$ cat config.mk
export PLATFORM = ihp-sg13g2
export DESIGN_NAME = inhib_ctrl_h1
export DESIGN_NICKNAME = d
export VERILOG_FILES = /design/src/rtl/inhib_ctrl_h1_pkg.sv /design/src/rtl/inhib_ctrl_h1_sat_acc.sv /design/src/rtl/inhib_ctrl_h1.sv
export SDC_FILE = /design/constraint.sdc
export NUM_CORES = 1
export LEC_CHECK = 0
export BUFFER_PORTS_ARGS = -buffer_cell sg13g2_buf_4
export CORE_MARGIN = 20
export CORE_UTILIZATION = 61
export CTS_CLUSTER_SIZE = 6
export DETAILED_ROUTE_END_ITERATION = 10
export PLACE_DENSITY = 0.9
export SLEW_MARGIN = 20
export SYNTH_ARGS = -nofsm -noshare
export SYNTH_HDL_FRONTEND = slang
export SYNTH_SLANG_ARGS = --single-unit
$ cat constraint.sdc
create_clock -name clk -period 2.53 [get_ports clk]
set_input_delay 0.506 -clock clk [delete_from_list [all_inputs] [get_ports clk]]
set_output_delay 0.506 -clock clk [all_outputs]
set_load 0.05 [all_outputs]
$ cat src/rtl/inhib_ctrl_h1_pkg.sv
// Shared sizing defaults and FSM encoding for the inhibition-unit controller.
package inhib_ctrl_h1_pkg;

  localparam int W_DEF  = 24;
  localparam int N3_DEF = 3;

  typedef enum logic [2:0] {
    S_IDLE  = 3'd0,
    S_INTEG = 3'd1,
    S_REQ   = 3'd2,
    S_WAIT  = 3'd3,
    S_APPLY = 3'd4
  } state_t;

endpackage

$ cat src/rtl/inhib_ctrl_h1_sat_acc.sv
// sat_acc: one neuron's signed saturating add, clamping to [0, 2^W-1].
module inhib_ctrl_h1_sat_acc #(
  parameter int W = 24
) (
  input  logic        [W-1:0] pot,
  input  logic signed [W-1:0] delta,
  output logic        [W-1:0] result
);

  logic signed [W+1:0] ext;

  always_comb begin
    ext = $signed({2'b00, pot}) + $signed({{2{delta[W-1]}}, delta});
    if (ext[W+1])
      result = '0;
    else if (ext[W])
      result = '1;
    else
      result = ext[W-1:0];
  end

endmodule

$ cat src/rtl/inhib_ctrl_h1.sv
// Timestep controller: integrates deltas into membrane potentials, handshakes with
// the lateral-inhibition unit, then applies winner reset or leak with refractory gating.
// state | meaning
// IDLE  | accepts a delta vector; refractory timesteps are discarded here
// INTEG | saturating add of the latched deltas
// REQ   | start_li pulse to the inhibition unit
// WAIT  | waiting for valid_li, bounded by LI_TIMEOUT
// APPLY | winner reset or leak; step_done and spike_out registered
module inhib_ctrl_h1
  import inhib_ctrl_h1_pkg::*;
#(
  parameter int W          = W_DEF,
  parameter int N3         = N3_DEF,
  parameter int LEAK       = 1,
  parameter int REFRACT_T  = 4,
  parameter int LI_TIMEOUT = 16
) (
  input  logic            clk,
  input  logic            rst,
  input  logic            in_valid,
  output logic            in_ready,
  input  logic [N3*W-1:0] deltas,
  output logic [N3*W-1:0] potentials,
  output logic            start_li,
  input  logic [N3-1:0]   won_lost,
  input  logic            valid_li,
  input  logic            first_spike,
  output logic [N3-1:0]   spike_out,
  output logic            step_done,
  output logic            li_err
);

  localparam int RC = (REFRACT_T > 0) ? $clog2(REFRACT_T + 1) : 1;
  localparam int WC = $clog2(LI_TIMEOUT + 1);
  localparam logic [RC-1:0] REFR_LOAD = RC'(REFRACT_T);
  localparam logic [WC-1:0] WAIT_LAST = WC'(LI_TIMEOUT - 1);
  localparam logic [W-1:0]  LEAK_W    = W'(LEAK);

  state_t state, state_nxt;

  logic [N3-1:0][W-1:0] pot_q;
  logic [N3-1:0][W-1:0] delta_q;
  logic [N3-1:0][W-1:0] sum_vec;
  logic [RC-1:0]        refr_cnt;
  logic [WC-1:0]        wait_cnt;
  logic [N3-1:0]        wl_q;
  logic                 fs_q;
  logic                 xfer;
  logic                 timeout;
  logic                 wl_onehot;

  assign potentials = pot_q;
  assign xfer       = in_valid && in_ready;
  assign timeout    = (wait_cnt == WAIT_LAST) && !valid_li;
  assign wl_onehot  = (wl_q != '0) && ((wl_q & (wl_q - N3'(1))) == '0);

  for (genvar k = 0; k < N3; k++) begin : g_acc
    inhib_ctrl_h1_sat_acc #(.W(W)) u_sat_acc (
      .pot    (pot_q[k]),
      .delta  (delta_q[k]),
      .result (sum_vec[k])
    );
  end

  always_ff @(posedge clk) begin
    if (!rst)
      state <= S_IDLE;
    else
      state <= state_nxt;
  end

  always_comb begin
    state_nxt = state;
    start_li  = 1'b0;
    in_ready  = 1'b0;
    case (state)
      S_IDLE: begin
        in_ready = rst;
        if (in_valid && rst && refr_cnt == '0)
          state_nxt = S_INTEG;
      end
      S_INTEG: state_nxt = S_REQ;
      S_REQ: begin
        start_li  = 1'b1;
        state_nxt = S_WAIT;
      end
      S_WAIT: begin
        if (valid_li)
          state_nxt = S_APPLY;
        else if (timeout)
          state_nxt = S_IDLE;
      end
      S_APPLY: state_nxt = S_IDLE;
      default: state_nxt = S_IDLE;
    endcase
  end

  always_ff @(posedge clk) begin
    if (!rst) begin
      pot_q     <= '0;
      delta_q   <= '0;
      refr_cnt  <= '0;
      wait_cnt  <= '0;
      wl_q      <= '0;
      fs_q      <= 1'b0;
      spike_out <= '0;
      step_done <= 1'b0;
      li_err    <= 1'b0;
    end else begin
      step_done <= 1'b0;
      spike_out <= '0;
      case (state)
        S_IDLE: begin
          if (xfer) begin
            if (refr_cnt != '0) begin
              refr_cnt  <= refr_cnt - RC'(1);
              step_done <= 1'b1;
            end else begin
              delta_q <= deltas;
            end
          end
        end
        S_INTEG: pot_q <= sum_vec;
        S_REQ:   wait_cnt <= '0;
        S_WAIT: begin
          wait_cnt <= wait_cnt + WC'(1);
          if (valid_li) begin
            wl_q <= won_lost;
            fs_q <= first_spike;
          end else if (timeout) begin
            li_err    <= 1'b1;
            step_done <= 1'b1;
          end
        end
        S_APPLY: begin
          step_done <= 1'b1;
          if (fs_q) begin
            // winner reset and lateral inhibition both clear every neuron
            pot_q     <= '0;
            spike_out <= wl_q & (~wl_q + N3'(1));
            refr_cnt  <= REFR_LOAD;
            if (!wl_onehot)
              li_err <= 1'b1;
          end else begin
            for (int k = 0; k < N3; k++)
              pot_q[k] <= (pot_q[k] >= LEAK_W) ? pot_q[k] - LEAK_W : '0;
          end
        end
        default: ;
      endcase
    end
  end

endmodule

# ---- Word level (Yosys, flattened, before mapping)
# Cells that the tools add are included.
dict set report word_totals {
  latch_bits 0
  output_inout_bits 79
  inputBits 80
  ram_bits 0
  rom_bits 0
  mem_count 0
  wordCells 97
  ff_bits 164
}
dict set report classes {
  addsub 10
  muxes 32
  eq_ne 13
  shifts 0
  order_cmp 3
  n_reduce_logical 21
  mul 0
  div 0
  bitwise 4
}
# operator count
set ops {}
lappend ops {{24-bit two-way mux} 9}
lappend ops {{72-bit case mux with 2 select lines} 1}
lappend ops {{25-bit by 24-bit adder with 26-bit output} 3}
lappend ops {{24-bit by 1-bit greater-or-equal comparator with 1-bit output, second input constant} 3}
lappend ops {{72-bit two-way mux} 1}
lappend ops {{24-bit by 1-bit subtractor with 24-bit output, second input constant} 3}
lappend ops {{3-bit two-way mux} 6}
lappend ops {{2-bit != test, second input constant} 7}
lappend ops {{3-bit case mux with 4 select lines} 1}
lappend ops {{1-bit two-way mux} 10}
lappend ops {{5-bit case mux with 2 select lines} 1}
lappend ops {{3-bit logical NOT} 3}
lappend ops {{2-bit nonzero test} 4}
lappend ops {{3-bit AND} 2}
lappend ops {{3-bit by 2-bit equality test with 1-bit output, second input constant} 2}
lappend ops {{3-bit case mux with 2 select lines} 1}
lappend ops {{3-bit AND reduction} 2}
lappend ops {{3-bit nonzero test} 2}
lappend ops {{3-bit by 1-bit subtractor with 3-bit output, second input constant} 2}
lappend ops {{5-bit by 1-bit adder with 5-bit output, second input constant} 1}
lappend ops {{5-bit by 4-bit equality test with 1-bit output, second input constant} 1}
lappend ops {{1-bit logical AND} 5}
lappend ops {{5-bit AND reduction} 1}
lappend ops {{2-bit AND reduction} 2}
lappend ops {{10 further kinds} 10}

# ---- Depth between registers and ports, before layout
# Gate-level depths: netlist of the first run.
dict set report depth {
  word_depth 7
  depth_mapped 19
  depth_no_buf 11
}

# ---- Cells and area by module
# Synthesis of the first run repeated with hierarchy kept, for this count alone.
dict set report hier_totals {
  hier_cells 1694
  area_unflattened_um2 23738.8
}
# mod instances cells_per_inst seq_area_each_um2 area_per_inst_um2
set modules_own_cells {}
lappend modules_own_cells {inhib_ctrl_h1 1 990 8034.2 16521.5}
lappend modules_own_cells {{inhib_ctrl_h1_sat_acc (g_acc[0].u_sat_acc ...)} 2 225 0.0 2326.0}
lappend modules_own_cells {{inhib_ctrl_h1_sat_acc (g_acc[2].u_sat_acc)} 1 254 0.0 2565.3}

# ---- Least setup slack after synthesis of the first run
# OpenSTA, ideal clock, no wires.
dict set report synth_path {
  path_kind {reg-to-reg}
  startpoint {reg pot_q (netlist bit potentials[54])}
  endpoint {reg pot_q (netlist bit potentials[67])}
  stages_incl_launch_ff 20
  setup_time_ps 126
  t_arrival_ps 2122
  path_slack_ps 282
  period_less_slack_ps 2248
  required_time_ps 2404
  n_path_buf 8
  cell_sequence {dfrbpq_1 buf_4 xor2_1 nor2b_1 a22oi_1 buf_1 or4_1 nand3_1 buf_2 a21o_1 buf_2 a22oi_1 buf_4 a21oi_1 buf_4 and2_1 buf_2 buf_4 o21ai_1 a21oi_1}
}
dict set report synth_between {
  elab_chain_len 4
  elab_cells_between_ends 8
  cone_classes {2 x add/sub; 1 x order compare; 5 x mux}
}
# item line_no
set synth_rtl {}
lappend synth_rtl {{start: declaration} inhib_ctrl_h1.sv:41} ;# logic [N3-1:0][W-1:0] pot_q;
lappend synth_rtl {{start signal: assignment} inhib_ctrl_h1.sv:123} ;# S_INTEG: pot_q <= sum_vec;
lappend synth_rtl {{start signal: indexed assignment} inhib_ctrl_h1.sv:146} ;# pot_q[k] <= (pot_q[k] >= LEAK_W) ? pot_q[k] - LEAK_W : '0;
lappend synth_rtl {{25-bit by 24-bit adder with 26-bit output, or another cell as far along} inhib_ctrl_h1_sat_acc.sv:13} ;# ext = $signed({2'b00, pot}) + $signed({{2{delta[W-1]}}, delta});
lappend synth_rtl {{24-bit two-way mux, on equally long branches} {inhib_ctrl_h1_sat_acc.sv:16, inhib_ctrl_h1.sv:146}}
lappend synth_rtl {{24-bit two-way mux or 72-bit two-way mux (tied branches)} {inhib_ctrl_h1_sat_acc.sv:14, inhib_ctrl_h1.sv:137}}
lappend synth_rtl {{72-bit case mux with 2 select lines (*)} inhib_ctrl_h1.sv:112} ;# case (state)
# Mark *: on every way between the ends. The rest lies on a longest branch, timed or not.
# A chain may end at the register's enable or synchronous reset.

# ---- Worst setup path in the final report of the first run
dict set report layout_path {
  startpoint {reg pot_q (netlist bit potentials[0])}
  endpoint {reg pot_q (netlist bit potentials[6])}
}
# The elaborated chain is that of the path after synthesis.

==> results_dict.tcl, run 1 <==
set metrics [dict create \
    status "finished with violations" \
    failed_checks "max-fanout violations" \
    r2r_slack_ns 0.15 \
    final_area_mm2 0.02749 \
    die_area_mm2 0.05626 \
    synth_area_leaders "dfrbpq_1 (34%), o21ai_1 (7.8%), mux2_1 (5.8%), a21oi_1 (5.5%), buf_1 (4.7%)" \
    dpl-instance-area_mm2 0.02582 \
    cp.required_ns 2.77 \
    min_period_ns 2.380 \
    drtIter0Drc 941 \
    via_per_inst 6.319 \
    core_mm2 0.03794 \
    hpwl_um 39820 \
    hp-class "in -> reg" \
    synth-xor-area-share 0.07650 \
    slew_viol_final 0 \
    wl_um 50640 \
    tap_cells 0 \
    crit_start "potentials[0]" \
    setup_viol 0 \
    drv_cap 0 \
    clk_latency_ns 0.39 \
    yosysTopAreaCellShare 0.3387 \
    synth-main-ff-cell "dfrbpq_1" \
    grt_max_degree 17 \
    final_cell_mix "o21ai_1 (204), tiehi (164), dfrbpq_1 (163), buf_4 (160), a21oi_1 (143)" \
    cts.clk_slew.worst_paths_ns 0.03 \
    routed-wl-metal3_um 21170 \
    synthMuxAreaShare 0.05814 \
    regToRegStartpoint "potentials[0]" \
    grt_pass1_vias 12120 \
    cts_hold_buffers 0 \
    drc 0 \
    synth.lib_cells_used.distinct 37 \
    grt_usage 0.1186 \
    syn2layout_area_growth_pct 15.89 \
    fin_crit_sh 0.9409 \
    yosysTopAreaCell "dfrbpq_1" \
    drive_gt1_frac 0.1188 \
    r2r-end "potentials[6]" \
    fin_worst_skew_ns 0.02273 \
    vias 12550 \
    cp.depth 11 \
    metal2_length_um 25990 \
    rows 51 \
    ir_worst_vdd_v 0.007908 \
    fmax_ghz 0.4201 \
    dr.pass1.iters 6 \
    antenna_found_initial 0 \
    power.leakage_uw 0.8345 \
    gp_congestion 0.5165 \
    crit_slowest_cell "nand4_1" \
    synth_compound_area_frac 0.1997 \
    worstSetupPathType "reg -> reg" \
    synth_comb_area_leader "simple AND/OR/NAND/NOR gates" \
    critPathMaxStageDelay_ns 0.27 \
    ys_seq_elements 164 \
    rr_worst_depth 11 \
    crit_buf_inv 1 \
    die_h_um 237.2 \
    dp.cells 1919 \
    finalNonFillerCells 1986 \
    cts_htree_levels 5 \
    drtAntennaViolNets 0 \
    root_buffer "buf_8" \
    ys.warnings.count 1 \
    tritoncts "built" \
    cts_sinks 164 \
    cp.arrival_ns 2.62 \
    final_nets 2064 \
    synth_area_per_cell_um2 13.81 \
    synth-simple-area-share 0.2193 \
    relSlewSlack 0.8589 \
    cts_buffers 49 \
    synthCells 1718 \
    critPathCaptureType "flip-flop" \
    cts_max_path_buffers 3 \
    ys_seq_area_frac 0.3387 \
    worst_pin_slew_ns 0.3537 \
    grt_overflow_total 0 \
    port_buffers 158 \
    initial_core_util 0.6253 \
    nFillCells 1786 \
    drv_fanout 1 \
    crit_chain "or3_1 > nor4_2 > nand4_1 > nor3_2 > nand3b_1 > nor2_2 > a21o_1 > buf_2 > o21ai_1 > a221oi_1 > nor2_1" \
    endpoint "potentials[6]" \
    crit_fanout 8 \
    cp-start-kind "flip-flop" \
    diodes 0 \
    wl_metal4_um 3452 \
    chipWidth_um 237.2 \
    grt_pass1_wl_um 79660 \
    powerDensity_mw_per_mm2 285.4 \
    path_delay_family "simple AND/OR/NAND/NOR gates" \
    post_drt_wl_per_cell_um 25.50 \
    finalHoldViolations 0 \
    io_pins 159 \
    synth_area_mm2 0.02372 \
    final_common_cell "o21ai_1" \
]
-- layout make-up --
class / count / area (µm²) / area share
clock buffers: 49 / 1504 / 0.05472
clock inverters: 4 / 21.77 / 0.0007920
inverters: 44 / 239.5 / 0.008712
multi-input cells: 1263 / 13170 / 0.4791
flip-flops and latches: 164 / 8036 / 0.2923
tie cells: 164 / 1190 / 0.04330
repair buffers: 298 / 3328 / 0.1210
-- how the worst min path moves through the flow --
stage / start / end / slack, ns / depth (start not counted)
floorplan: wl_q[2] / spike_out[2] / 0.28 / 2
global placement: wl_q[2] / spike_out[2] / 0.30 / 2
detailed placement: wl_q[2] / spike_out[2] / 0.31 / 2
CTS: rst / state[2] / 0.28 / 2
global route: rst / state[2] / 0.31 / 2
finish: rst / state[2] / 0.31 / 2
-- state kept, by name, indices dropped and copies added, names as in the netlist --
signal	flops
li_err	1
potentials	72
delta_q	72
refr_cnt	3
fs_q	1
state	3
wl_q	3
wait_cnt	5
spike_out	3
step_done	1
-- metal layers --
| metal | vias up | global-route usage | share of wire |
|---|---|---|---|
| Metal1 | 6316 | - | - |
| Metal2 | 5640 | 0.3053 | 0.51 |
| Metal3 | 587 | 0.1772 | 0.42 |
| Metal4 | 6 | 0.005936 | 0.068 |
| Metal5 | - | 0 | 0.00055 |
-- cells by family after synthesis --
logic type             after synthesis
buffers and inverters              290
other                                1
XOR/XNOR                           125
multiplexers                        76
AO/OA/AOI/OAI                      479
AND/OR/NAND/NOR                    583
flip-flops                         164
-- stage by stage --
stage / utilization / total power (µW) / worst slack, ns / hold slack [ns] / TNS, ns
after floorplan: - / 4789 / 0.2822 / 0.2797 / 0
after global placement: 0.6805 / 4995 / 0.2215 / 0.3002 / 0
after detailed placement: 0.6805 / 5046 / 0.09639 / 0.3134 / 0
after CTS: 0.7207 / 7837 / 0.05895 / 0.2840 / 0
after global routing: 0.7246 / 8123 / -0.04114 / 0.3056 / -0.1251
final: 0.7246 / 7845 / 0.1496 / 0.3097 / 0
-- synth_stat cells (3+ instances only) --
| cell | number |
|---|---|
| and2_1 | 112 |
| or3_1 | 9 |
| a21oi_1 | 143 |
| a221oi_1 | 19 |
| buf_2 | 52 |
| mux2_1 | 76 |
| and4_1 | 5 |
| nand4_1 | 14 |
| xnor2_1 | 72 |
| nand3b_1 | 9 |
| or4_1 | 7 |
| nor3_2 | 3 |
| nor2b_1 | 32 |
| o21ai_1 | 204 |
| a21o_1 | 45 |
| nand3_1 | 29 |
| and3_1 | 3 |
| buf_4 | 28 |
| or2_1 | 27 |
| nor4_1 | 18 |
| nor3_1 | 53 |
| nand2b_1 | 30 |
| buf_8 | 9 |
| nor4_2 | 6 |
| buf_1 | 155 |
| xor2_1 | 53 |
| nand2_1 | 90 |
| nor2_2 | 4 |
| nor2_1 | 130 |
| dfrbpq_1 | 164 |
| inv_1 | 44 |
| a22oi_1 | 67 |
-- where the power goes --
part / internal, µW / switching (µW)
Clock: 1880 / 905
Combinational: 521 / 754
Sequential: 3670 / 116
Total: 6070 / 1770
-- timing repair --
item	4_1_cts	5_1_grt
endpoints found under the hold margin	0	0
gates resized for setup	0	9
endpoints found under the setup margin	0	44
setup buffers	0	14
Note: power is estimated with default switching activity, not from simulation.
==> run 2: changes to the inputs <==
- CORE_UTILIZATION: 61 -> 50
- PLACE_DENSITY: 0.9 -> 0.77
- RECOVER_POWER: default -> 50
==> run 2 against run 1 <==
The flow still finishes with violations (max-fanout violations). First-iteration DRC count shrank 35%. Combinational power shrank 3%. Register-to-register slack is essentially flat. Sequential cell count is the same. Design area shrank 2.2%. Sequential share of layout area grew 0.64 points. Die area grew 18%. Critical path type unchanged. Critical endpoint is now potentials[38].
==> results_dict.tcl, run 2 (synthesis gave the netlist of run 1 again) <==
set metrics [dict create \
    status "finished with violations" \
    failed_checks "max-fanout violations" \
    p_seq_frac 0.485 \
    grt_pass1_vias 11950 \
    critPathCaptureType "flip-flop" \
    syn2layout_area_growth_pct 13.38 \
    antenna_found_initial 0 \
    clkPwrFrac 0.358 \
    cts.clk_slew.worst_paths_ns 0.03 \
    cts_sinks 164 \
    hpwl_um 39590 \
    dr.pass1.iters 5 \
    finalNonFillerCells 1986 \
    final_common_cell "buf_1" \
    crit_fanout 8 \
    tap_cells 0 \
    multi_input_area_mm2 0.01314 \
    io_pins 159 \
    power.leakage_uw 1.342 \
    cp.required_ns 2.77 \
    grt_pass1_wl_um 78130 \
    grt_max_degree 17 \
    cp.arrival_ns 2.60 \
    hp-class "in -> reg" \
    worst_pin_slew_ns 0.3393 \
    dp.cells 1928 \
    die_area_mm2 0.06647 \
    nFillCells 2547 \
    root_buffer "buf_8" \
    clk_latency_ns 0.37 \
    relSlewSlack 0.8647 \
    via_per_inst 6.147 \
    cp-start-kind "flip-flop" \
    setup_viol 0 \
    chipWidth_um 257.8 \
    cts_hold_buffers 0 \
    drive_gt1_frac 0.07603 \
    min_period_ns 2.367 \
    post_drt_wl_per_cell_um 25.19 \
    seqCellArea_mm2 0.008034 \
    cts_htree_levels 5 \
    worstSetupPathType "reg -> reg" \
    final_nets 2064 \
    slew_viol_final 0 \
    drc 0 \
    ir_worst_vdd_v 0.004864 \
    tritoncts "built" \
    drv_fanout 1 \
    finalHoldViolations 0 \
    wl_um 50040 \
    rows 56 \
    port_buffers 158 \
    final_cell_mix "buf_1 (213), o21ai_1 (204), dfrbpq_1 (164), tiehi (164), a21oi_1 (143)" \
    drv_cap 0 \
    drtAntennaViolNets 0 \
    vias 12210 \
    cts_buffers 49 \
    internal_power_uw 6039 \
    initial_core_util 0.5154 \
    comb_power_share 0.158 \
    gp_congestion 0.5113 \
    grt_usage 0.09858 \
    fmax_ghz 0.4225 \
    core_mm2 0.04603 \
    swShare 0.2260 \
    diodes 0 \
    fin_worst_skew_ns 0.007477 \
    powerDensity_mw_per_mm2 290.2 \
    drtIter0Drc 616 \
    cts_max_path_buffers 3 \
    die_h_um 257.8 \
    timing.setup.tns_ns 0 \
    grt_overflow_total 0 \
    fin_crit_sh 0.9355 \
    p_sw_uw 1764 \
]
run 2: through the flow:
stage                     area [µm²]  setup WS [ns]  hold WS [ns]    util  total power, µW
after global routing           26890       -0.01520        0.2777  0.5843             8101
after CTS                      27420         0.1153        0.2826  0.5958             7857
after detailed placement       25900         0.1220        0.3077  0.5626             5051
after global placement         25900         0.1852        0.2963  0.5626             5014
final                          26890         0.1632        0.3080  0.5843             7804
after floorplan                24900         0.2822        0.2797       -             4789
run 2: final timing paths:
check,start,cells past startpoint,endpoint,slack [ns]
min,won_lost[0],3,wl_q[0],0.31
max,potentials[28],13,potentials[38],0.16
min reg2reg,wait_cnt[4],2,wait_cnt[4],0.31
max reg2reg,potentials[28],13,potentials[38],0.16
run 2: worst max-delay path, cell delays in order, from the launching register on:
cell	delay [ns]
dfrbpq_1	0.29
xnor2_1	0.17
nor4_2	0.24
a221oi_1	0.15
buf_4	0.12
nor4_2	0.21
nor4_1	0.10
nor4_1	0.19
nor4_2	0.11
mux2_1	0.25
buf_1	0.16
nand2b_1	0.09
nand2_1	0.06
a21oi_1	0.09
run 2: power by group through the flow:
stage,logic [µW],registers [µW],clock network (µW)
global route,1350,3790,2950
CTS,1250,3780,2830
floorplan,981,3810,0
finish,1230,3780,2790
global placement,1210,3810,0
detailed placement,1240,3810,0
run 2: layer usage:
metal,vias to the layer above,global-route usage,routed length (µm)
Metal1,6315,-,-
Metal2,5506,0.2467,26030
Metal5,-,0,42
Metal3,380,0.1559,22040
Metal4,6,0.001248,1921
run 2: repair_timing:
item | in CTS | in global routing
setup buffers | 0 | 5
resized for setup | 0 | 2
setup endpoints to repair | 0 | 44
run 2: final cells by class:
| class | instances | share of cell area |
|---|---|---|
| clock buffer | 49 | 0.05593 |
| clock inverter | 4 | 0.0008096 |
| inverter | 44 | 0.008905 |
| multi-input combinational | 1263 | 0.4885 |
| sequential | 164 | 0.2987 |
| tie | 164 | 0.04426 |
| timing repair buffer | 298 | 0.1029 |
==> run 3: changes to the inputs <==
- CORE_UTILIZATION: 50 -> 47
- PLACE_DENSITY: 0.77 -> 0.74
- clock period: 2.53 -> 2.6 ns (I/O delays scaled with it)
==> run 3 against run 2 <==
The flow still finishes with violations (max-fanout violations). Highest routed layer unchanged. Critical path depth fell by 2. Setup slack better by 0.059 ns. First-iteration DRC count is 14% higher. Non-clock buffer count decreased by 13. Clock skew increased by 0.0087 ns.
==> results_dict.tcl, run 3 (synthesis gave the netlist of run 1 again) <==
set metrics [dict create \
    status "finished with violations" \
    failed_checks "max-fanout violations" \
    cts_buffers 49 \
    grt_pass1_wl_um 78010 \
    antenna_found_initial 0 \
    cts_sinks 164 \
    worstSetupPathType "reg -> reg" \
    cp.arrival_ns 2.63 \
    setup_viol 0 \
    crit_buf_inv 1 \
    finalHoldViolations 0 \
    die_h_um 264.7 \
    relSlewSlack 0.8382 \
    worst_pin_slew_ns 0.4057 \
    diodes 0 \
    power.leakage_uw 1.529 \
    grt_overflow_total 0 \
    crit_slowest_cell "or3_1" \
    ir_worst_vdd_v 0.01546 \
    metal2_length_um 25810 \
    die_area_mm2 0.07004 \
    path_delay_family "simple AND/OR/NAND/NOR gates" \
    wl_um 49800 \
    drv_cap 0 \
    critPathMaxStageDelay_ns 0.25 \
    gp_congestion 0.5099 \
    fmax_ghz 0.4206 \
    grt_usage 0.09330 \
    initial_core_util 0.4827 \
    fin_crit_sh 0.9145 \
    final_cell_mix "o21ai_1 (204), buf_1 (193), dfrbpq_1 (164), tiehi (164), a21oi_1 (143)" \
    fin_util 0.5456 \
    grt_max_degree 17 \
    crit_fanout 8 \
    core_mm2 0.04914 \
    cts_htree_levels 5 \
    hpwl_um 39670 \
    tritoncts "built" \
    drtAntennaViolNets 0 \
    fin_worst_skew_ns 0.01619 \
    critPathCaptureType "flip-flop" \
    drv_fanout 1 \
    vias 11960 \
    via_per_inst 6.061 \
    rows 58 \
    cp.required_ns 2.85 \
    tap_cells 0 \
    drive_gt1_frac 0.08059 \
    rsz0062_at_grt "no" \
    crit_chain "or3_1 > nor4_2 > nand4_1 > nor3_1 > nand3b_1 > nor2_2 > a21o_1 > buf_1 > o21ai_1 > a221oi_1 > nor2_1" \
    cp-start-kind "flip-flop" \
    drc 0 \
    powerDensity_mw_per_mm2 282.9 \
    routed-wl-metal3_um 22190 \
    cts_hold_buffers 0 \
    wl_metal4_um 1775 \
    port_buffers 158 \
    root_buffer "buf_8" \
    dr.pass1.iters 5 \
    post_drt_wl_per_cell_um 25.24 \
    final_common_cell "o21ai_1" \
    hp-class "reg -> reg" \
    min_period_ns 2.378 \
    slew_viol_final 0 \
    final_nets 2051 \
    cts_max_path_buffers 3 \
    cts.clk_slew.worst_paths_ns 0.03 \
    clk_latency_ns 0.38 \
    timing.setup.tns_ns 0 \
    drtIter0Drc 703 \
    io_pins 159 \
    grt_pass1_vias 12000 \
    nFillCells 2849 \
    chipWidth_um 264.7 \
    syn2layout_area_growth_pct 13.03 \
]
==> run 3: changes by cell type in the layout (fill, tap and decap cells not counted), sizes merged <==
cell | previous run | this run
buf | 347 | 334
==> run 3: cell type report <==
cell class / count / area, µm² / share of cell area
timing repair buffer: 285 / 2682 / 0.1000
tie: 164 / 1190 / 0.04439
sequential: 164 / 8034 / 0.2997
inverter: 44 / 239.5 / 0.008933
clock buffer: 49 / 1504 / 0.05610
clock inverter: 4 / 21.77 / 0.0008121
multi-input combinational: 1263 / 13140 / 0.4901
==> run 3: per-stage QoR <==
stage / power (µW) / setup WS (ns) / std cells / instance area (µm²) / hold WS, ns
finish: 7585 / 0.2223 / 1973 / 26810 / 0.2987
detailed placement: 4913 / 0.1538 / 1918 / 25850 / 0.2905
floorplan: 4660 / 0.3522 / 1881 / 24900 / 0.2797
global placement: 4882 / 0.2596 / 1918 / 25850 / 0.2927
global route: 7871 / 0.02033 / 1973 / 26810 / 0.3082
CTS: 7656 / 0.1382 / 1971 / 27370 / 0.2983
==> run 3: path summary, 6_finish.rpt <==
path / from / end / slack, ns / cells past startpoint
worst max-delay path: potentials[0] / potentials[6] / 0.22 / 11
worst min-delay path: wl_q[2] / spike_out[2] / 0.30 / 2
worst max register to register: potentials[0] / potentials[6] / 0.22 / 11
worst min register to register: wl_q[2] / spike_out[2] / 0.30 / 2
==> run 3: per-layer routing <==
layer | part of all wire | GRT usage | up-vias
Metal1 | - | - | 6303
Metal3 | 0.45 | 0.1493 | 328
Metal4 | 0.036 | 0.001426 | 5
Metal2 | 0.52 | 0.2309 | 5322
Metal5 | 0.00042 | 0 | -
==> run 3: tightest hold or removal path, stage by stage, from the launching register on <==
cell	delay, ns
dfrbpq_1	0.19
inv_1	0.04
nor4_1	0.04
==> run 3: what timing repair did <==
action,4_1_cts,5_1_grt
endpoints found under the setup margin,0,18
gates resized for setup,0,2
setup buffers,0,2
==> run 3: power breakdown <==
group,switching (µW),internal (µW)
Combinational,712,472
Clock,892,1830
Sequential,110,3570
